$ cat config.mk
export PLATFORM = asap7
export DESIGN_NAME = pipeline_hazard_ctrl_flat
export DESIGN_NICKNAME = d
export VERILOG_FILES = /design/src/rtl/pipeline_hazard_ctrl_if.sv /design/src/rtl/pipeline_hazard_ctrl.sv /design/src/flat_wrapper.sv
export SDC_FILE = /design/constraint.sdc
export NUM_CORES = 1
export LEC_CHECK = 0
export BUFFER_PORTS_ARGS = -buffer_cell BUFx2_ASAP7_75t_R
export CORE_MARGIN = 0.5
export CORE_UTILIZATION = 41
export CORNER = TC
export DETAILED_ROUTE_END_ITERATION = 16
export GPL_TIMING_DRIVEN = 0
export PLACE_DENSITY = 0.75
export SETUP_SLACK_MARGIN = 30.0
export SKIP_CTS_REPAIR_TIMING = 1
export SYNTH_ARGS = -nofsm -noshare
export SYNTH_HDL_FRONTEND = slang
export SYNTH_SLANG_ARGS = --single-unit
export TNS_END_PERCENT = 5
$ cat constraint.sdc
# times in ps, capacitances in fF
create_clock -name clk -period 460 [get_ports clk]
set_input_delay 92 -clock clk [delete_from_list [all_inputs] [get_ports clk]]
set_output_delay 92 -clock clk [all_outputs]
set_load 10 [all_outputs]
$ cat src/rtl/pipeline_hazard_ctrl_if.sv
// Hazard-control bundle between the 5-stage pipeline datapath and the central hazard controller.
// The master side is the datapath; the slave side is the controller.
interface pipeline_hazard_ctrl_if #(
    parameter int CNT_W = 32
);
    logic [4:0]       Rs1D;
    logic [4:0]       Rs2D;
    logic [4:0]       Rs1E;
    logic [4:0]       Rs2E;
    logic [4:0]       RdE;
    logic [4:0]       RdM;
    logic [4:0]       RdW;
    logic             RegWriteM;
    logic             RegWriteW;
    logic [1:0]       ResultSrcE;
    logic             PCSrcE;
    logic             MemReqM;
    logic             MemReadyM;
    logic [1:0]       ForwardAE;
    logic [1:0]       ForwardBE;
    logic             StallF;
    logic             StallD;
    logic             StallE;
    logic             StallM;
    logic             FlushD;
    logic             FlushE;
    logic             FlushW;
    logic             mem_err;
    logic [CNT_W-1:0] stall_cycles;
    logic [CNT_W-1:0] flush_count;

    modport master (
        output Rs1D, Rs2D, Rs1E, Rs2E, RdE, RdM, RdW,
        output RegWriteM, RegWriteW, ResultSrcE, PCSrcE, MemReqM, MemReadyM,
        input  ForwardAE, ForwardBE, StallF, StallD, StallE, StallM,
        input  FlushD, FlushE, FlushW, mem_err, stall_cycles, flush_count
    );

    modport slave (
        input  Rs1D, Rs2D, Rs1E, Rs2E, RdE, RdM, RdW,
        input  RegWriteM, RegWriteW, ResultSrcE, PCSrcE, MemReqM, MemReadyM,
        output ForwardAE, ForwardBE, StallF, StallD, StallE, StallM,
        output FlushD, FlushE, FlushW, mem_err, stall_cycles, flush_count
    );
endinterface

$ cat src/rtl/pipeline_hazard_ctrl.sv
// Central hazard controller: EX forwarding selects, stall/flush arbitration,
// data-memory wait tracking with sticky timeout flag, and saturating perf counters.
module pipeline_hazard_ctrl #(
    parameter int TIMEOUT = 16,
    parameter int CNT_W   = 32
) (
    input  logic                  clk,
    input  logic                  rst,
    pipeline_hazard_ctrl_if.slave hz
);
    localparam int WC_W = $clog2(TIMEOUT + 1);

    typedef enum logic {S_RUN = 1'b0, S_WAIT = 1'b1} state_t;

    state_t           r_state;
    state_t           w_state_nxt;
    logic [WC_W-1:0]  r_wait_cnt;
    logic [WC_W-1:0]  w_wait_cnt_nxt;
    logic             r_mem_err;
    logic             w_mem_err_nxt;
    logic [CNT_W-1:0] r_stall_cycles;
    logic [CNT_W-1:0] r_flush_count;

    logic w_mem_stall;
    logic w_lw_stall;
    logic w_flush_branch;

    // M-stage result wins over W because it is the younger write to the same register.
    function automatic logic [1:0] fwd_sel(input logic [4:0] rs,
                                           input logic [4:0] rd_m, input logic wr_m,
                                           input logic [4:0] rd_w, input logic wr_w);
        if (wr_m && rd_m != 5'd0 && rd_m == rs)      return 2'b10;
        else if (wr_w && rd_w != 5'd0 && rd_w == rs) return 2'b01;
        else                                         return 2'b00;
    endfunction

    function automatic logic [CNT_W-1:0] sat_inc(input logic [CNT_W-1:0] v);
        return (v == '1) ? v : v + 1'b1;
    endfunction

    assign hz.ForwardAE = fwd_sel(hz.Rs1E, hz.RdM, hz.RegWriteM, hz.RdW, hz.RegWriteW);
    assign hz.ForwardBE = fwd_sel(hz.Rs2E, hz.RdM, hz.RegWriteM, hz.RdW, hz.RegWriteW);

    assign w_mem_stall    = hz.MemReqM && !hz.MemReadyM;
    assign w_lw_stall     = (hz.ResultSrcE == 2'b01) && (hz.RdE != 5'd0) &&
                            ((hz.RdE == hz.Rs1D) || (hz.RdE == hz.Rs2D));
    assign w_flush_branch = hz.PCSrcE && !w_mem_stall;

    // A memory wait freezes F..M, so any branch or load-use in E/D is simply replayed later.
    always_comb begin
        hz.StallF = 1'b0;
        hz.StallD = 1'b0;
        hz.StallE = 1'b0;
        hz.StallM = 1'b0;
        hz.FlushD = 1'b0;
        hz.FlushE = 1'b0;
        hz.FlushW = 1'b0;
        if (w_mem_stall) begin
            hz.StallF = 1'b1;
            hz.StallD = 1'b1;
            hz.StallE = 1'b1;
            hz.StallM = 1'b1;
            hz.FlushW = 1'b1;
        end else if (hz.PCSrcE) begin
            hz.FlushD = 1'b1;
            hz.FlushE = 1'b1;
        end else if (w_lw_stall) begin
            hz.StallF = 1'b1;
            hz.StallD = 1'b1;
            hz.FlushE = 1'b1;
        end
    end

    always_comb begin
        w_state_nxt    = r_state;
        w_wait_cnt_nxt = r_wait_cnt;
        w_mem_err_nxt  = r_mem_err;
        case (r_state)
            S_RUN: begin
                if (w_mem_stall) begin
                    w_state_nxt    = S_WAIT;
                    w_wait_cnt_nxt = WC_W'(1);
                end
            end
            S_WAIT: begin
                if (w_mem_stall) begin
                    if (r_wait_cnt != WC_W'(TIMEOUT)) w_wait_cnt_nxt = r_wait_cnt + 1'b1;
                end else begin
                    w_state_nxt    = S_RUN;
                    w_wait_cnt_nxt = '0;
                end
            end
            default: begin
                w_state_nxt    = S_RUN;
                w_wait_cnt_nxt = '0;
            end
        endcase
        // In RUN the count is 0, so TIMEOUT==1 flags on the very first stall cycle.
        if (w_mem_stall && r_wait_cnt == WC_W'(TIMEOUT - 1)) w_mem_err_nxt = 1'b1;
    end

    always_ff @(posedge clk) begin
        if (rst) begin
            r_state        <= S_RUN;
            r_wait_cnt     <= '0;
            r_mem_err      <= 1'b0;
            r_stall_cycles <= '0;
            r_flush_count  <= '0;
        end else begin
            r_state    <= w_state_nxt;
            r_wait_cnt <= w_wait_cnt_nxt;
            r_mem_err  <= w_mem_err_nxt;
            if (hz.StallF)     r_stall_cycles <= sat_inc(r_stall_cycles);
            if (w_flush_branch) r_flush_count <= sat_inc(r_flush_count);
        end
    end

    assign hz.mem_err      = r_mem_err;
    assign hz.stall_cycles = r_stall_cycles;
    assign hz.flush_count  = r_flush_count;
endmodule

$ cat src/flat_wrapper.sv
// flat-port wrapper written by rule: the top's interface ports become plain ports
module pipeline_hazard_ctrl_flat 
#(
    parameter int TIMEOUT = 16,
    parameter int CNT_W   = 32
)
  (clk, rst, hz_Rs1D, hz_Rs2D, hz_Rs1E, hz_Rs2E, hz_RdE, hz_RdM, hz_RdW, hz_RegWriteM, hz_RegWriteW, hz_ResultSrcE, hz_PCSrcE, hz_MemReqM, hz_MemReadyM, hz_ForwardAE, hz_ForwardBE, hz_StallF, hz_StallD, hz_StallE, hz_StallM, hz_FlushD, hz_FlushE, hz_FlushW, hz_mem_err, hz_stall_cycles, hz_flush_count);
  pipeline_hazard_ctrl_if #(.CNT_W(CNT_W)) hz_i ();
  input  logic clk;
  input  logic rst;
  input wire logic [$bits(hz_i.Rs1D)-1:0] hz_Rs1D;
  input wire logic [$bits(hz_i.Rs2D)-1:0] hz_Rs2D;
  input wire logic [$bits(hz_i.Rs1E)-1:0] hz_Rs1E;
  input wire logic [$bits(hz_i.Rs2E)-1:0] hz_Rs2E;
  input wire logic [$bits(hz_i.RdE)-1:0] hz_RdE;
  input wire logic [$bits(hz_i.RdM)-1:0] hz_RdM;
  input wire logic [$bits(hz_i.RdW)-1:0] hz_RdW;
  input wire logic [$bits(hz_i.RegWriteM)-1:0] hz_RegWriteM;
  input wire logic [$bits(hz_i.RegWriteW)-1:0] hz_RegWriteW;
  input wire logic [$bits(hz_i.ResultSrcE)-1:0] hz_ResultSrcE;
  input wire logic [$bits(hz_i.PCSrcE)-1:0] hz_PCSrcE;
  input wire logic [$bits(hz_i.MemReqM)-1:0] hz_MemReqM;
  input wire logic [$bits(hz_i.MemReadyM)-1:0] hz_MemReadyM;
  output wire logic [$bits(hz_i.ForwardAE)-1:0] hz_ForwardAE;
  output wire logic [$bits(hz_i.ForwardBE)-1:0] hz_ForwardBE;
  output wire logic [$bits(hz_i.StallF)-1:0] hz_StallF;
  output wire logic [$bits(hz_i.StallD)-1:0] hz_StallD;
  output wire logic [$bits(hz_i.StallE)-1:0] hz_StallE;
  output wire logic [$bits(hz_i.StallM)-1:0] hz_StallM;
  output wire logic [$bits(hz_i.FlushD)-1:0] hz_FlushD;
  output wire logic [$bits(hz_i.FlushE)-1:0] hz_FlushE;
  output wire logic [$bits(hz_i.FlushW)-1:0] hz_FlushW;
  output wire logic [$bits(hz_i.mem_err)-1:0] hz_mem_err;
  output wire logic [$bits(hz_i.stall_cycles)-1:0] hz_stall_cycles;
  output wire logic [$bits(hz_i.flush_count)-1:0] hz_flush_count;
  assign hz_i.Rs1D = hz_Rs1D;
  assign hz_i.Rs2D = hz_Rs2D;
  assign hz_i.Rs1E = hz_Rs1E;
  assign hz_i.Rs2E = hz_Rs2E;
  assign hz_i.RdE = hz_RdE;
  assign hz_i.RdM = hz_RdM;
  assign hz_i.RdW = hz_RdW;
  assign hz_i.RegWriteM = hz_RegWriteM;
  assign hz_i.RegWriteW = hz_RegWriteW;
  assign hz_i.ResultSrcE = hz_ResultSrcE;
  assign hz_i.PCSrcE = hz_PCSrcE;
  assign hz_i.MemReqM = hz_MemReqM;
  assign hz_i.MemReadyM = hz_MemReadyM;
  assign hz_ForwardAE = hz_i.ForwardAE;
  assign hz_ForwardBE = hz_i.ForwardBE;
  assign hz_StallF = hz_i.StallF;
  assign hz_StallD = hz_i.StallD;
  assign hz_StallE = hz_i.StallE;
  assign hz_StallM = hz_i.StallM;
  assign hz_FlushD = hz_i.FlushD;
  assign hz_FlushE = hz_i.FlushE;
  assign hz_FlushW = hz_i.FlushW;
  assign hz_mem_err = hz_i.mem_err;
  assign hz_stall_cycles = hz_i.stall_cycles;
  assign hz_flush_count = hz_i.flush_count;
  pipeline_hazard_ctrl #(.TIMEOUT(TIMEOUT), .CNT_W(CNT_W)) u_core (.clk(clk), .rst(rst), .hz(hz_i));
endmodule
$ cat asap7_excerpts/config.mk
# Excerpt of asap7/config.mk
# A value set with ?= is a default, which the design's own settings replace.
export DONT_USE_CELLS          = *x1p*_ASAP7* *xp*_ASAP7*
export DONT_USE_CELLS          += SDF* ICG*
export IO_PLACER_H             ?= M4
export IO_PLACER_V             ?= M5
export PLACE_DENSITY ?= 0.60
export MIN_ROUTING_LAYER       ?= M2
export MIN_CLK_ROUTING_LAYER   ?= M4
export MAX_ROUTING_LAYER       ?= M7
$ cat asap7_excerpts/tech.lef
# Excerpt of asap7/lef/asap7_tech_1x_201209.lef
LAYER M2
  TYPE ROUTING ;
  DIRECTION HORIZONTAL ;
  WIDTH 0.018 ;
  PITCH 0.045 0.036 ;
END M2
LAYER M3
  TYPE ROUTING ;
  DIRECTION VERTICAL ;
  PITCH 0.036 ;
  WIDTH 0.018 ;
END M3
LAYER M4
  TYPE ROUTING ;
  DIRECTION HORIZONTAL ;
  PITCH 0.048 ;
  WIDTH 0.024 ;
END M4
LAYER M5
  TYPE ROUTING ;
  DIRECTION VERTICAL ;
  PITCH 0.048 ;
  WIDTH 0.024 ;
END M5
LAYER M6
  TYPE ROUTING ;
  DIRECTION HORIZONTAL ;
  PITCH 0.064 ;
  WIDTH 0.032 ;
END M6
LAYER M7
  TYPE ROUTING ;
  DIRECTION VERTICAL ;
  PITCH 0.064 ;
  WIDTH 0.032 ;
  TYPE ROUTING ;
  DIRECTION VERTICAL ;
END M7
# Excerpt of asap7/lef/asap7sc7p5t_28_R_1x_220121a.lef
SITE asap7sc7p5t
  CLASS CORE ;
  SIZE 0.054 BY 0.270 ;
END asap7sc7p5t
$ cat asap7_excerpts/setRC.tcl
# Excerpt of asap7/setRC.tcl
# Resistance in kohm and capacitance in fF, per um of wire. Final timing uses extracted values instead.
set_layer_rc -layer M2 -resistance 4.62311E-02 -capacitance 1.84542E-01
set_layer_rc -layer M3 -resistance 3.63251E-02 -capacitance 1.53955E-01
set_layer_rc -layer M4 -resistance 2.03083E-02 -capacitance 1.89434E-01
set_layer_rc -layer M5 -resistance 1.93005E-02 -capacitance 1.71593E-01
set_layer_rc -layer M6 -resistance 1.18619E-02 -capacitance 1.76146E-01
set_layer_rc -layer M7 -resistance 1.25311E-02 -capacitance 1.47030E-01
set_wire_rc -signal -resistance 3.23151E-02 -capacitance 1.73323E-01
set_wire_rc -clock -resistance 5.13971E-02 -capacitance 1.44549E-01
$ cat asap7_excerpts/cells.lib
/* An excerpt, not the whole library; the values are those that the flow read. Cells: for some kinds
   of gate, the type with the most instances after synthesis of the first run. It also covers part
   of the worst setup path after synthesis of the first run. Some of that path's arcs have their
   delay table, in full. Further tables are examples, with their first few index points only. All
   files have the units and conditions of the first. Everything else is left out. */
/* asap7/lib/NLDM/asap7sc7p5t_INVBUF_RVT_TT_nldm_220122.lib.gz */
library (asap7sc7p5t_INVBUF_RVT_TT_nldm_211120) {
  delay_model : table_lookup;
  capacitive_load_unit (1,ff);
  leakage_power_unit : "1pW";
  time_unit : "1ps";
  voltage_unit : "1V";
  nom_temperature : 25;
  nom_voltage : 0.7;
  operating_conditions (PVT_0P7V_25C) {
    process : 1;
    temperature : 25;
    voltage : 0.7;
  }
  lu_table_template (delay_template_7x7_x1) {
    variable_1 : input_net_transition;
    variable_2 : total_output_net_capacitance;
  }
  cell (BUFx2_ASAP7_75t_R) {
    area : 0.0729;
    pin (Y) {
      direction : output;
      function : "A";
      timing () {
        related_pin : "A";
        timing_sense : positive_unate;
        timing_type : combinational;
        cell_rise (delay_template_7x7_x1) {
          index_1 ("5, 10, 20, 40, 80, 160, 320");
          index_2 ("1.44, 2.88, 5.76, 11.52, 23.04, 46.08, 92.16");
          values ( \
            "17.1391, 20.4947, 26.5415, 38.1179, 60.9729, 106.576, 197.685", \
            "18.9382, 22.2233, 28.3809, 39.8884, 62.7182, 108.327, 199.436", \
            "22.2077, 25.515, 31.5351, 43.0399, 65.9169, 111.526, 202.637", \
            "27.6291, 31.04, 37.1229, 48.6769, 71.4952, 117.088, 208.215", \
            "34.9755, 38.488, 44.615, 56.2311, 79.1033, 124.755, 215.846", \
            "44.65, 48.4698, 54.6971, 66.3408, 89.2373, 135.164, 226.117", \
            "56.8816, 61.3067, 67.9985, 79.7046, 102.412, 148.057, 239.265" \
          );
        }
      }
    }
    pin (A) {
      direction : input;
      capacitance : 0.534279;
    }
  }
  cell (INVx1_ASAP7_75t_R) {
    area : 0.04374;
    leakage_power () {
      value : 51.1588;
    }
    pin (Y) {
      direction : output;
      function : "!A";
    }
    pin (A) {
      direction : input;
      capacitance : 0.619928;
    }
  }
}
/* asap7/lib/NLDM/asap7sc7p5t_SEQ_RVT_TT_nldm_220123.lib */
library (asap7sc7p5t_SEQ_RVT_TT_nldm_220123) {
  power_lut_template (passive_power_template_7x1) {
    variable_1 : input_transition_time;
  }
  cell (DFFHQNx1_ASAP7_75t_R) {
    area : 0.2916;
    leakage_power () {
      value : 229.737;
    }
    pin (QN) {
      direction : output;
      function : "IQN";
    }
    pin (CLK) {
      direction : input;
      capacitance : 0.474736;
      internal_power () {
        when : "(!D * !QN)";
        fall_power (passive_power_template_7x1) {
          index_1 ("5, 10");
          values ( \
            "0.573837, 0.570405" \
          );
        }
      }
    }
    pin (D) {
      direction : input;
      capacitance : 0.558822;
    }
    ff (IQN,IQNN) {
      clocked_on : "CLK";
      next_state : "!D";
    }
  }
}
/* asap7/lib/NLDM/asap7sc7p5t_SIMPLE_RVT_TT_nldm_211120.lib.gz */
library (asap7sc7p5t_SIMPLE_RVT_TT_nldm_211120) {
  lu_table_template (delay_template_7x7_x1) {
    variable_1 : input_net_transition;
    variable_2 : total_output_net_capacitance;
  }
  cell (AND3x1_ASAP7_75t_R) {
    area : 0.08748;
    leakage_power () {
      value : 100.76;
    }
    pin (Y) {
      direction : output;
      function : "(A * B * C)";
    }
    pin (A) {
      direction : input;
      capacitance : 0.589755;
    }
    pin (B) {
      direction : input;
      capacitance : 0.553015;
    }
    pin (C) {
      direction : input;
      capacitance : 0.55229;
    }
  }
  cell (NAND2x1_ASAP7_75t_R) {
    area : 0.08748;
    pin (Y) {
      direction : output;
      function : "(!A) + (!B)";
      timing () {
        related_pin : "A";
        timing_sense : negative_unate;
        timing_type : combinational;
        cell_fall (delay_template_7x7_x1) {
          index_1 ("5, 10, 20, 40, 80, 160, 320");
          index_2 ("0.72, 1.44, 2.88, 5.76, 11.52, 23.04, 46.08");
          values ( \
            "7.47976, 9.5856, 13.7298, 21.9732, 38.4309, 71.3278, 137.124", \
            "8.81233, 10.9406, 15.108, 23.3538, 39.8414, 72.7334, 138.525", \
            "10.6367, 13.1409, 17.5877, 25.8649, 42.3261, 75.2554, 141.041", \
            "13.2224, 16.3091, 21.5071, 30.6774, 47.2905, 80.2345, 145.816", \
            "16.2852, 20.5129, 27.1652, 38.1793, 56.6533, 89.7456, 155.222", \
            "19.0939, 25.0875, 34.4201, 48.9438, 71.4605, 108.493, 174.931", \
            "19.7212, 28.5903, 42.0332, 62.3251, 92.2146, 137.981, 212.166" \
          );
        }
      }
    }
    pin (A) {
      direction : input;
      capacitance : 0.990183;
    }
    pin (B) {
      direction : input;
      capacitance : 0.990331;
    }
  }
  cell (OR2x2_ASAP7_75t_R) {
    area : 0.08748;
    pin (Y) {
      direction : output;
      function : "(A) + (B)";
      timing () {
        related_pin : "A";
        timing_sense : positive_unate;
        timing_type : combinational;
        cell_rise (delay_template_7x7_x1) {
          index_1 ("5, 10, 20, 40, 80, 160, 320");
          index_2 ("1.44, 2.88, 5.76, 11.52, 23.04, 46.08, 92.16");
          values ( \
            "18.6901, 22.0981, 28.1946, 39.828, 62.7458, 108.406, 199.599", \
            "20.4722, 23.8963, 29.9956, 41.6585, 64.5177, 110.19, 201.386", \
            "23.8738, 27.2537, 33.3505, 44.9818, 67.9109, 113.58, 204.769", \
            "29.8404, 33.2585, 39.3659, 51.0192, 73.9424, 119.623, 210.833", \
            "38.0545, 41.5903, 47.7519, 59.4375, 82.4002, 128.119, 219.318", \
            "49.3226, 53.1537, 59.5114, 71.1667, 94.0914, 140.148, 231.045", \
            "64.564, 68.8534, 75.5982, 87.3846, 110.06, 155.715, 246.854" \
          );
        }
      }
    }
    pin (A) {
      direction : input;
      capacitance : 0.506717;
    }
    pin (B) {
      direction : input;
      capacitance : 0.520764;
    }
  }
  cell (OR3x1_ASAP7_75t_R) {
    area : 0.08748;
    leakage_power () {
      value : 98.7865;
    }
    pin (Y) {
      direction : output;
      function : "(A) + (B) + (C)";
    }
    pin (A) {
      direction : input;
      capacitance : 0.591509;
    }
    pin (B) {
      direction : input;
      capacitance : 0.553062;
    }
    pin (C) {
      direction : input;
      capacitance : 0.553348;
    }
  }
  cell (XNOR2x2_ASAP7_75t_R) {
    area : 0.16038;
    leakage_power () {
      value : 236.537;
    }
    pin (Y) {
      direction : output;
      function : "(A * B) + (!A * !B)";
    }
    pin (A) {
      direction : input;
      capacitance : 0.972655;
    }
    pin (B) {
      direction : input;
      capacitance : 0.940348;
    }
  }
}
---- Word-level counts from Yosys, hierarchy flattened ----
Cells that the tools add are included.
word-level totals
  logic and storage cells ................. 60
  register bits ........................... 71
  output and inout port bits .............. 76
  input bits .............................. 44
operators by class
  multiplexer cells ....................... 16
  bitwise logic cells ..................... 3
  equality and inequality tests ........... 13
  $add $sub $neg .......................... 3
  reduce and logical (&&, ||, !) cells .... 20
operators by type and width
  operator                                               number
  adder 32 x 1 -> 32 bit, second input constant          2
  equality test 32 bit, second input constant            2
  equality test 5 bit                                    6
  2-to-1 mux 5 bit                                       3
  nonzero test 5 bit                                     3
  logical AND 1 bit                                      11
  2-to-1 mux 1 bit                                       10
  one-hot mux 5 bit (2 select lines)                     1
  AND reduction 2 bit                                    3
  adder 5 x 1 -> 5 bit, second input constant            1
  equality test 5 x 4 -> 1 bit, second input constant    1
  inequality test 5 bit, second input constant           1
  2-to-1 mux 2 bit                                       2
  inequality test 3 bit, second input constant           1
  NOT 1 bit                                              3
  equality test 2 x 1 -> 1 bit, second input constant    1
  zero test 1 bit                                        2
  inequality test 2 x 1 -> 1 bit, second input constant  1
  logical OR 1 bit                                       1

---- Logic depth before layout (Yosys ltp) ----
Gate-level depths: netlist of the first run.
  depth in word-level cells ............... 7
  depth in mapped cells ................... 9
  mapped depth without buffers ............ 7

---- Worst setup path after synthesis of the first run ----
No wires, ideal clock.
  path type ............................... in2out
  from .................................... input hz_MemReadyM
  to ...................................... output hz_StallF
  stages .................................. 5
  arrival ................................. 304.9 ps
  setup slack ............................. 63.1 ps
  data required time ...................... 368.0 ps
  path buffers ............................ 1
  cell sequence ........................... INVx1 -> NAND2x1 -> INVx1 -> OR2x2 -> BUFx2
between the ends
  cells in the longest elaborated chain, start to end .. 3
RTL lines
  what                line                        source
  start: declaration  flat_wrapper.sv:23          input wire logic [$bits(hz_i.MemReadyM)-1:0] hz_MemReadyM;
  zero test 1 bit     pipeline_hazard_ctrl.sv:44  assign w_mem_stall = hz.MemReqM && !hz.MemReadyM;
  logical AND 1 bit   pipeline_hazard_ctrl.sv:44
  2-to-1 mux 1 bit    --
  end: declaration    flat_wrapper.sv:26          output wire logic [$bits(hz_i.StallF)-1:0] hz_StallF;
Every way passes these cells.

---- Final worst setup path of the first run ----
  from .................................... input hz_RdE[1]
  to ...................................... output hz_StallF
between the ends
  cells in the longest elaborated chain, start to end .. 6
  elaborated cells on any way between the ends .. 9
  those cells by class .................... eq/ne: 2; mux: 3; reduce/logical: 4
RTL lines
  what                                                              line                                                    source
  start: declaration                                                flat_wrapper.sv:15                                      input wire logic [$bits(hz_i.RdE)-1:0] hz_RdE;
  equality test 5 bit / nonzero test 5 bit (equally long branches)  pipeline_hazard_ctrl.sv:46, pipeline_hazard_ctrl.sv:45
  logical OR 1 bit / logical AND 1 bit (equally long branches)      pipeline_hazard_ctrl.sv:46, pipeline_hazard_ctrl.sv:45
  logical AND 1 bit *                                               pipeline_hazard_ctrl.sv:45                              assign w_lw_stall = (hz.ResultSrcE == 2'b01) && (hz.RdE != 5'd0) &&
  2-to-1 mux 1 bit *                                                pipeline_hazard_ctrl.sv:67                              end else if (w_lw_stall) begin
  2-to-1 mux 1 bit *                                                pipeline_hazard_ctrl.sv:64                              end else if (hz.PCSrcE) begin
  2-to-1 mux 1 bit *                                                pipeline_hazard_ctrl.sv:58                              if (w_mem_stall) begin
Every way passes the cells marked *; elsewhere a longest branch is shown, timed or not.

---- The excerpt's cells in the synthesized netlist of the first run ----
instances and area
  cell type         number  area (um^2)
  INVx1             81      3.543
  DFFHQNx1          71      20.704
  XNOR2x2           38      6.094
  AND3x1            29      2.537
  OR3x1             29      2.537
  OR2x2             11      0.962
  BUFx2             11      0.802
  NAND2x1           10      0.875
  other types (23)  204     22.993
  total             484     61.046

---- Cell delays on the worst setup path before layout of the first run ----
No wires, ideal clock.
start of the path
  path type ............................... in2out
  arrival at the input port ............... 92.0 ps
arc by arc
  cell type  timing arc  edge in and out  slew at the input (ps)  fanout  load capacitance (fF)  arc delay (ps)  output arrival (ps)
  INVx1      A to Y      fall to rise     0.0                     4       2.69                   13.1            105.1
  NAND2x1    A to Y      rise to fall     25.6                    3       1.73                   14.9            120.0
  INVx1      A to Y      fall to rise     16.0                    10      15.88                  70.8            190.8
  OR2x2      A to Y      rise to rise     140.3                   2       10.53                  66.3            257.1
  BUFx2      A to Y      rise to rise     51.7                    1       10.00                  47.8            304.9
end of the path
  arrival ................................. 304.9 ps
  data required time ...................... 368.0 ps
  setup slack ............................. 63.1 ps

==> results.py, run 1 <==
metrics = {
    "drt": {
        "via_per_inst": 6.751,
        "dr.pass1.iters": 4,
        "wl_per_cell_um": 1.829,
        "ant_nets": 0,
        "drt-initial-drc-count": 80,
        "vias": 4780,
        "wirelength_mm": 1.295,
        "drc": 0,
    },
    "global_route": {
        "grt_pass1_vias": 4778,
        "grt_usage_pct": 9.214,
        "grt_pass1_wl_mm": 2.127,
        "grt_max_degree": 13,
        "grt-ovfl-total": 0,
    },
    "timing": {
        "fmax_ghz": 2.452,
        "relSlewSlack_pct": 74.72,
        "slew_violations": 0,
        "fin_crit_ps": 407.8,
        "rsz0062_at_grt": "no",
        "finClkSkew_ps": 4.059,
        "hold_viol_final": 0,
        "setup_viol": 0,
        "worstMarginPinSlew_ps": 80.89,
        "setup_tns_ps": 0,
        "period_share_pct": 88.66,
    },
    "cells_and_area": {
        "final_util_pct": 50.45,
        "area_delta_synth_final_pct": 22.00,
        "seq_area_um2": 20.70,
        "layout-drive-gt1-share_pct": 43.53,
        "nets": 657,
        "num_antenna_cells": 0,
        "fill_cells": 733,
        "multi_input_area_um2": 35.27,
    },
    "die": {
        "ioPinCount": 120,
        "die_area_um2": 174.3,
        "initial_utilization_pct": 41.35,
        "die_w_um": 13.20,
        "die_y_um": 13.20,
        "core-area_um2": 147.6,
        "rows": 45,
    },
    "synthesis": {
        "yosysSeqAreaShare_pct": 33.91,
        "synth-simple-area-share_pct": 29.62,
        "synth.net_count": 528,
        "synthAdderAreaFrac_pct": 0,
        "synth_xor_area_share_pct": 12.87,
        "synth_cells": 484,
        "ys_warn_count": 1,
        "yosysUniqueCellTypes": 31,
        "synth_compound_area_share_pct": 15.29,
        "ys_seq_elements": 71,
        "synth_comb_area_leader": "simple AND/OR/NAND/NOR gates",
        "synth_area_um2": 61.05,
        "synth_area_per_cell_um2": 0.1261,
    },
    "min_path": {
        "worstHoldPathCells": 2,
        "holdPathEnd": "u_core.r_state$_SDFF_PP0_",
        "hold_start": "hz_MemReqM",
        "hp-class": "in -> reg",
    },
    "setup_path": {
        "r2r-start": "u_core.hz.stall_cycles[0]$_SDFFE_PP0P_",
        "slowest_stage": "OR5x1",
        "reg2reg_depth": 8,
        "path_cells": "BUFx2 -> XOR2x2 -> OR5x1 -> AOI211x1 -> OR2x2 -> BUFx2 -> BUFx2",
        "cp.arrival_ps": 316,
        "cp_common_cell": "BUFx2",
        "start_kind": "input port",
        "rrSetupSlack_ps": 86,
        "crit_fanout": 5,
        "rr_endpoint": "u_core.hz.stall_cycles[25]$_SDFFE_PP0P_",
        "critPathCaptureType": "primary output",
        "critical_path_class": "in -> out",
        "critical-path-max-stage-delay_ps": 52,
        "cp_data_required_time_ps": 368,
    },
    "pwr": {
        "power_frac_seq_pct": 47.1,
        "p_sw_share_pct": 24.87,
        "leakage_nw": 70.39,
        "netSwitchingPower_mw": 0.09726,
        "intPower_mw": 0.2937,
        "clkPwrFrac_pct": 39.9,
        "comb_power_share_pct": 13.0,
        "powerDensity_nw_per_um2": 5250,
        "peakVddDrop_v": 0.001975,
    },
    "clock_network": {
        "cts_tree": "built",
        "htree_levels": 3,
        "clock-root-buffer": "BUFx4",
        "numCtsBuffers": 9,
        "clock-sinks": 71,
        "path_clk_slew_ps": 24,
        "cts.path.max_buffers": 2,
        "clk_latency_ps": 63,
    },
    "place": {
        "place.gp.congestion": 0.5704,
        "dp.final_hpwl_mm": 1.013,
        "port_buffers": 118,
    },
    "status": {
        "status": "completed",
    },
    "run": {
        "drv_cap": 0,
    },
}
==> critical path, delay by kind of cell <==
kind,cells,cell delay (ps)
AOI/OAI and AO/OA,1,37
xor gates and xnor gates,1,27
buffers and inverters,3,73
and+or+nand+nor,2,85
==> layout make-up <==
type                            instances  area share, %
Timing Repair Buffer                  118          11.55
Buffer                                 16          2.056
Sequential cell                        71          27.80
Clock buffer                           13          2.662
Multi-Input combinational cell        316          47.36
Clock inverter                          3         0.2937
Tap cell                               90          3.524
Inverter                               81          4.757
==> flip-flops by register name, indices dropped and copies added, names as in the netlist <==
register                count
u_core.hz.flush_count      32
u_core.r_state              1
u_core.hz.mem_err           1
u_core.r_wait_cnt           5
u_core.hz.stall_cycles     32
==> power by group through the flow <==
stage	Clock [mW]	Sequential [mW]	Combinational (mW)
2_1_floorplan	0	0.192	0.0360
3_3_place_gp	0	0.192	0.0502
3_5_place_dp	0	0.192	0.0508
4_1_cts	0.157	0.184	0.0509
5_1_grt	0.162	0.184	0.0526
6_report	0.156	0.184	0.0508
==> synthesized netlist by cell type <==
master    count  area [µm²]
XNOR2x2      38       6.094
NOR3x1        7       1.123
OA31x2        1      0.2187
NAND2x1      10      0.8748
NAND3x1       2      0.3208
INVx1        81       3.543
OA21x2       19       1.939
AND2x2       23       2.012
BUFx3         2      0.1750
BUFx12f       1      0.2624
AO31x2        1      0.2333
AND3x2        1      0.1021
OAI21x1      12       1.400
NOR2x1       21       1.837
DFFHQNx1     71       20.70
AOI21x1       8      0.9331
AND4x1        8      0.8165
OR3x1        29       2.537
OA211x2      13       1.516
BUFx2        11      0.8019
AOI221x1      1      0.2041
BUFx6f        2      0.2916
OR4x1        24       2.449
AO21x1       21       1.837
AND5x1        8      0.9331
OR2x2        11      0.9623
XOR2x2       11       1.764
NAND3x2       1      0.2916
OR5x1        11       1.283
AND3x1       29       2.537
AOI211x1      6       1.050
==> worst max-delay path by stage <==
| stage | from | end | slack (ps) |
|---|---|---|---|
| after floorplan | hz_MemReadyM | hz_StallF | 63 |
| final | hz_RdE[1] | hz_StallF | 52 |
| after global placement | hz_RdE[1] | hz_StallF | 54 |
| after detailed placement | hz_RdE[1] | hz_StallF | 52 |
| after CTS | hz_RdE[1] | hz_StallF | 51 |
| after global routing | hz_RdE[1] | hz_StallF | 46 |
==> cells in the final DEF, fill, tap and decap left out, types with 2 or more instances in the layout <==
| master | netlist | routed |
|---|---|---|
| AND4x1 | 8 | 8 |
| BUFx4 | 0 | 9 |
| INVx1 | 81 | 81 |
| AND3x1 | 29 | 29 |
| NAND3x1 | 2 | 2 |
| AO21x1 | 21 | 21 |
| AND5x1 | 8 | 8 |
| XOR2x2 | 11 | 11 |
| BUFx3 | 2 | 2 |
| OR4x1 | 24 | 24 |
| OAI21x1 | 12 | 12 |
| OA21x2 | 19 | 19 |
| DFFHQNx1 | 71 | 71 |
| NOR2x1 | 21 | 21 |
| OR2x2 | 11 | 11 |
| XNOR2x2 | 38 | 38 |
| OR3x1 | 29 | 29 |
| AND2x2 | 23 | 23 |
| AOI21x1 | 8 | 8 |
| OA211x2 | 13 | 13 |
| NAND2x1 | 10 | 10 |
| OR5x1 | 11 | 11 |
| NOR3x1 | 7 | 7 |
| BUFx6f | 2 | 2 |
| INVx3 | 0 | 3 |
| BUFx24 | 0 | 2 |
| BUFx2 | 11 | 130 |
| AOI211x1 | 6 | 6 |
==> metrics by stage <==
step | total power [mW] | std cells | instance area (µm²) | hold WS (ps) | setup slack [ps]
after CTS | 0.3917 | 708 | 74.47 | 48.77 | 51.35
after detailed placement | 0.2429 | 692 | 72.27 | 54.24 | 52.41
after global routing | 0.3989 | 708 | 74.47 | 46.62 | 45.69
after global placement | 0.2423 | 692 | 72.27 | 54.11 | 53.64
after floorplan | 0.2279 | 484 | 61.05 | 52.08 | 63.06
final | 0.3910 | 708 | 74.47 | 49.75 | 52.16
==> cell families after synthesis <==
family	Yosys count
AOI/OAI and AO/OA	82
xor gates and xnor gates	49
buffers and inverters	97
DFF	71
and+or+nand+nor	185
==> metal layers <==
layer / wire (µm) / vias up / GRT usage, %
M1: - / 1910 / -
M2: 498 / 2524 / 19.31
M3: 651 / 281 / 19.49
M4: 108 / 65 / 2.924
M5: 37 / 0 / 2.767
M6: 0 / 0 / 0
M7: 0 / - / 0
Note: power is estimated with default switching activity, not from simulation.
==> inputs of run 2 (changes only) <==
--- a/config.mk
+++ b/config.mk
@@ -11,7 +11,7 @@
 export CORNER = TC
 export DETAILED_ROUTE_END_ITERATION = 16
 export GPL_TIMING_DRIVEN = 0
-export PLACE_DENSITY = 0.75
+export PLACE_DENSITY_LB_ADDON = 0.05
 export SETUP_SLACK_MARGIN = 30.0
 export SKIP_CTS_REPAIR_TIMING = 1
 export SYNTH_ARGS = -nofsm -noshare
==> results.py, run 2 (synthesis gave the netlist of run 1 again) <==
metrics = {
    "setup_path": {
        "rr_endpoint": "u_core.hz.stall_cycles[25]$_SDFFE_PP0P_",
        "start_kind": "input port",
        "cp.arrival_ps": 315,
        "critical_path_class": "in -> out",
        "crit_fanout": 5,
        "path_cells": "BUFx2 -> XOR2x2 -> OR5x1 -> AOI211x1 -> OR2x2 -> BUFx2 -> BUFx2",
        "reg2reg_depth": 8,
        "cp_common_cell": "BUFx2",
        "r2r-start": "u_core.hz.stall_cycles[0]$_SDFFE_PP0P_",
        "rrSetupSlack_ps": 83,
        "cp_data_required_time_ps": 368,
        "slowest_stage": "OR5x1",
        "critical-path-max-stage-delay_ps": 52,
        "critPathCaptureType": "primary output",
        "critPathLaunch": "hz_RdE[1]",
    },
    "drt": {
        "wl_per_cell_um": 1.829,
        "drc": 0,
        "wirelength_mm": 1.293,
        "highest_layer": "M5",
        "dr.pass1.iters": 3,
        "wl_m4_um": 98,
        "wl_m2_um": 565,
        "drt-initial-drc-count": 81,
        "vias": 4763,
        "ant_nets": 0,
        "wl_m3_um": 586,
        "via_per_inst": 6.737,
    },
    "min_path": {
        "holdPathEnd": "u_core.r_state$_SDFF_PP0_",
        "hp-class": "in -> reg",
        "hold_start": "hz_MemReqM",
        "worstHoldPathCells": 2,
    },
    "global_route": {
        "grt_max_degree": 12,
        "grt_usage_pct": 9.344,
        "grt_pass1_wl_mm": 2.097,
        "grt-ovfl-total": 0,
        "grt_pass1_vias": 4542,
    },
    "run": {
        "drv_cap": 0,
    },
    "timing": {
        "rsz0062_at_grt": "no",
        "hold_viol_final": 0,
        "timing.hold.ws_ps": 50.30,
        "fin_crit_ps": 406.8,
        "setup_ws_ps": 53.17,
        "fmax_ghz": 2.458,
        "finClkSkew_ps": 4.608,
        "period_share_pct": 88.44,
        "setup_viol": 0,
        "worstMarginPinSlew_ps": 82.17,
        "slew_violations": 0,
        "setup_tns_ps": 0,
        "relSlewSlack_pct": 74.32,
    },
    "cells_and_area": {
        "area_delta_synth_final_pct": 22.02,
        "mostFrequentLayoutCells": "130 x BUFx2, 81 x INVx1, 71 x DFFHQNx1",
        "stdcell_count": 707,
        "fill_cells": 788,
        "final_common_cell": "BUFx2",
        "layout-drive-gt1-share_pct": 43.44,
        "nets": 657,
        "num_antenna_cells": 0,
    },
    "pwr": {
        "p_total_mw": 0.3929,
        "powerDensity_nw_per_um2": 5275,
        "leakage_nw": 70.43,
        "peakVddDrop_v": 0.001470,
    },
    "clock_network": {
        "clock-sinks": 71,
        "cts_tree": "built",
        "clk_latency_ps": 64,
        "numCtsBuffers": 9,
        "clock-root-buffer": "BUFx4",
        "cts.path.max_buffers": 2,
        "path_clk_slew_ps": 22,
        "htree_levels": 3,
    },
    "place": {
        "place.gp.congestion": 0.5391,
        "numPlacedInstances": 692,
        "port_buffers": 118,
        "dp.final_hpwl_mm": 1.005,
        "dp_worst_setup_slack_ps": 54.03,
    },
    "die": {
        "ioPinCount": 120,
        "die_area_um2": 174.3,
        "die_w_um": 13.20,
        "rows": 45,
        "die_y_um": 13.20,
        "core-area_um2": 147.6,
        "initial_utilization_pct": 41.35,
    },
    "status": {
        "status": "completed",
    },
}
## run 2: how the worst max path moves through the flow
stage                      endpoint  slack [ps]  cells after the start
after floorplan           hz_StallF          63                      5
after global placement    hz_StallF          53                      7
after detailed placement  hz_StallF          54                      7
after CTS                 hz_StallF          53                      7
after global routing      hz_StallF          46                      7
final                     hz_StallF          53                      7
## run 2: cell type report
cell class | instances | area [µm²] | area share (%)
Timing Repair Buffer | 118 | 8.602 | 11.55
Multi-Input combinational cell | 316 | 35.27 | 47.35
Buffer | 16 | 1.531 | 2.055
Clock buffer | 15 | 2.216 | 2.975
Tap cell | 90 | 2.624 | 3.523
Inverter | 81 | 3.543 | 4.756
Sequential cell | 71 | 20.70 | 27.79
## run 2: layer usage
metal	vias up	GRT usage, %
M1	1909	-
M2	2493	21.88
M3	287	17.26
M4	74	3.105
M5	0	3.500
M6	0	0
M7	-	0
## run 2: through the flow
step	util, %	instance area, µm²
2_1_floorplan	-	61.05
3_3_place_gp	48.96	72.27
3_5_place_dp	48.96	72.27
4_1_cts	50.46	74.49
5_1_grt	50.46	74.49
6_report	50.46	74.49
## run 2: worst max-delay path, delay by kind of cell
family / cells / cell delay (ps)
buffers and inverters: 3 / 73
AOI/OAI and AO/OA: 1 / 37
xor gates and xnor gates: 1 / 27
and+or+nand+nor: 2 / 84
## run 2: report_power, final
group | switching, mW | internal [mW] | total, mW
combinational | 0.0266 | 0.0238 | 0.0505
clock | 0.0659 | 0.0922 | 0.158
sequential | 0.00132 | 0.183 | 0.184
total | 0.0938 | 0.299 | 0.393
==> inputs of run 3 (changes only) <==
==> constraint.sdc (replaced) <==
# times in ps, capacitances in fF
create_clock -name clk -period 460 [get_ports clk]
set_input_delay 46 -clock clk [delete_from_list [all_inputs] [get_ports clk]]
set_output_delay 46 -clock clk [all_outputs]
set_load 10 [all_outputs]
==> results.py, run 3 (synthesis gave the netlist of run 1 again) <==
metrics = {
    "pwr": {
        "p_sw_share_pct": 23.88,
        "intPower_mw": 0.2991,
        "powerDensity_nw_per_um2": 5272,
        "peakVddDrop_v": 0.001471,
        "clkPwrFrac_pct": 40.2,
        "leakage_nw": 70.50,
        "comb_power_share_pct": 12.9,
        "power_frac_seq_pct": 46.9,
        "netSwitchingPower_mw": 0.09388,
    },
    "timing": {
        "relSlewSlack_pct": 73.99,
        "slew_violations": 0,
        "worstMarginPinSlew_ps": 83.24,
        "setup_viol": 0,
        "rsz0062_at_grt": "no",
        "setup_tns_ps": 0,
        "fmax_ghz": 2.656,
        "finClkSkew_ps": 4.970,
        "fin_crit_ps": 376.5,
        "hold_viol_final": 0,
        "period_share_pct": 81.85,
    },
    "global_route": {
        "grt-ovfl-total": 0,
        "grt_pass1_vias": 4542,
        "grt_pass1_wl_mm": 2.097,
        "grt_usage_pct": 9.344,
        "grt_max_degree": 12,
    },
    "drt": {
        "wl_per_cell_um": 1.835,
        "vias": 4753,
        "ant_nets": 0,
        "dr.pass1.iters": 3,
        "drt-initial-drc-count": 73,
        "wirelength_mm": 1.299,
        "via_per_inst": 6.713,
        "drc": 0,
    },
    "clock_network": {
        "cts.path.max_buffers": 2,
        "clock-sinks": 71,
        "path_clk_slew_ps": 24,
        "cts_tree": "built",
        "numCtsBuffers": 9,
        "htree_levels": 3,
        "clk_latency_ps": 64,
        "clock-root-buffer": "BUFx4",
    },
    "setup_path": {
        "rr_endpoint": "u_core.hz.stall_cycles[25]$_SDFFE_PP0P_",
        "critPathCaptureType": "flip-flop",
        "cp.arrival_ps": 429,
        "critPathLaunch": "u_core.hz.stall_cycles[0]$_SDFFE_PP0P_",
        "cp_data_required_time_ps": 512,
        "start_kind": "flip-flop",
        "path_cells": "OR4x1 -> OR3x1 -> BUFx6f -> OR4x1 -> OAI21x1 -> BUFx3 -> OA21x2 -> OA21x2",
        "crit_fanout": 10,
        "critical-path-max-stage-delay_ps": 69,
        "r2r-start": "u_core.hz.stall_cycles[0]$_SDFFE_PP0P_",
        "reg2reg_depth": 8,
        "rrSetupSlack_ps": 83,
        "critical_path_class": "reg -> reg",
        "slowest_stage": "DFFHQNx1",
    },
    "min_path": {
        "hold_start": "hz_MemReadyM",
        "hp-class": "in -> reg",
        "worstHoldPathCells": 3,
        "holdPathEnd": "u_core.r_state$_SDFF_PP0_",
    },
    "die": {
        "rows": 45,
        "ioPinCount": 120,
        "core-area_um2": 147.6,
        "die_area_um2": 174.3,
        "die_y_um": 13.20,
        "die_w_um": 13.20,
        "initial_utilization_pct": 41.35,
    },
    "place": {
        "place.gp.congestion": 0.5391,
        "port_buffers": 118,
        "dp.final_hpwl_mm": 1.005,
    },
    "cells_and_area": {
        "fill_cells": 790,
        "multi_input_area_um2": 35.27,
        "mostFrequentLayoutCells": "131 x BUFx2, 81 x INVx1, 71 x DFFHQNx1",
        "final_common_cell": "BUFx2",
        "num_antenna_cells": 0,
        "layout-drive-gt1-share_pct": 43.53,
        "nets": 658,
        "final_util_pct": 50.51,
        "seq_area_um2": 20.70,
        "area_delta_synth_final_pct": 22.14,
    },
    "run": {
        "drv_cap": 0,
    },
    "status": {
        "status": "completed",
    },
}
-- run 3: cell types whose count changed in the layout (fill, tap and decap cells not counted) --
cell | before | now
BUFx2 | 130 | 131
-- run 3: final cells by class --
cell class / count / area share, %
Buffer: 16 / 2.053
Inverter: 81 / 4.752
Tap cell: 90 / 3.520
Clock buffer: 15 / 2.972
Timing Repair Buffer: 119 / 11.63
Multi-Input combinational cell: 316 / 47.30
Sequential cell: 71 / 27.77
-- run 3: critical path: cells and delay by family, from the launching register on --
| kind | cells | cell delay (ps) |
|---|---|---|
| AOI/OAI and AO/OA | 3 | 79 |
| buffers and inverters | 2 | 70 |
| DFF | 1 | 69 |
| and+or+nand+nor | 3 | 142 |
-- run 3: through the flow --
stage | instances | setup WS, ps | hold slack (ps) | area [µm²] | power, mW
2_1_floorplan | 484 | 113.5 | 48.57 | 61.05 | 0.2279
5_1_grt | 708 | 70.20 | 9.217 | 74.56 | 0.4032
6_report | 708 | 83.48 | 12.67 | 74.56 | 0.3931
3_5_place_dp | 692 | 86.55 | 54.75 | 72.27 | 0.2430
4_1_cts | 707 | 84.12 | 2.011 | 74.49 | 0.3952
3_3_place_gp | 692 | 85.63 | 53.89 | 72.27 | 0.2428
-- run 3: power by group through the flow --
stage	Combinational [mW]	Sequential, mW	Clock (mW)
6_report	0.0507	0.184	0.158
3_5_place_dp	0.0509	0.192	0
2_1_floorplan	0.0360	0.192	0
4_1_cts	0.0510	0.184	0.160
3_3_place_gp	0.0507	0.192	0
5_1_grt	0.0529	0.184	0.166
-- run 3: worst max-delay path by stage --
stage / slack (ps) / endpoint
after floorplan: 114 / u_core.hz.stall_cycles[30]$_SDFFE_PP0P_
after global placement: 86 / u_core.hz.stall_cycles[25]$_SDFFE_PP0P_
after detailed placement: 87 / u_core.hz.stall_cycles[25]$_SDFFE_PP0P_
after CTS: 84 / u_core.hz.stall_cycles[25]$_SDFFE_PP0P_
after global routing: 70 / u_core.hz.stall_cycles[25]$_SDFFE_PP0P_
final: 83 / u_core.hz.stall_cycles[25]$_SDFFE_PP0P_
-- run 3: routing by layer --
layer  global-route usage (%)  vias to the layer above  wire, µm
M1                          -                     1911         -
M2                      21.88                     2490       561
M3                      17.26                      274       593
M4                      3.105                       78       100
M5                      3.500                        0        43
M6                          0                        0         0
M7                          0                        -         0
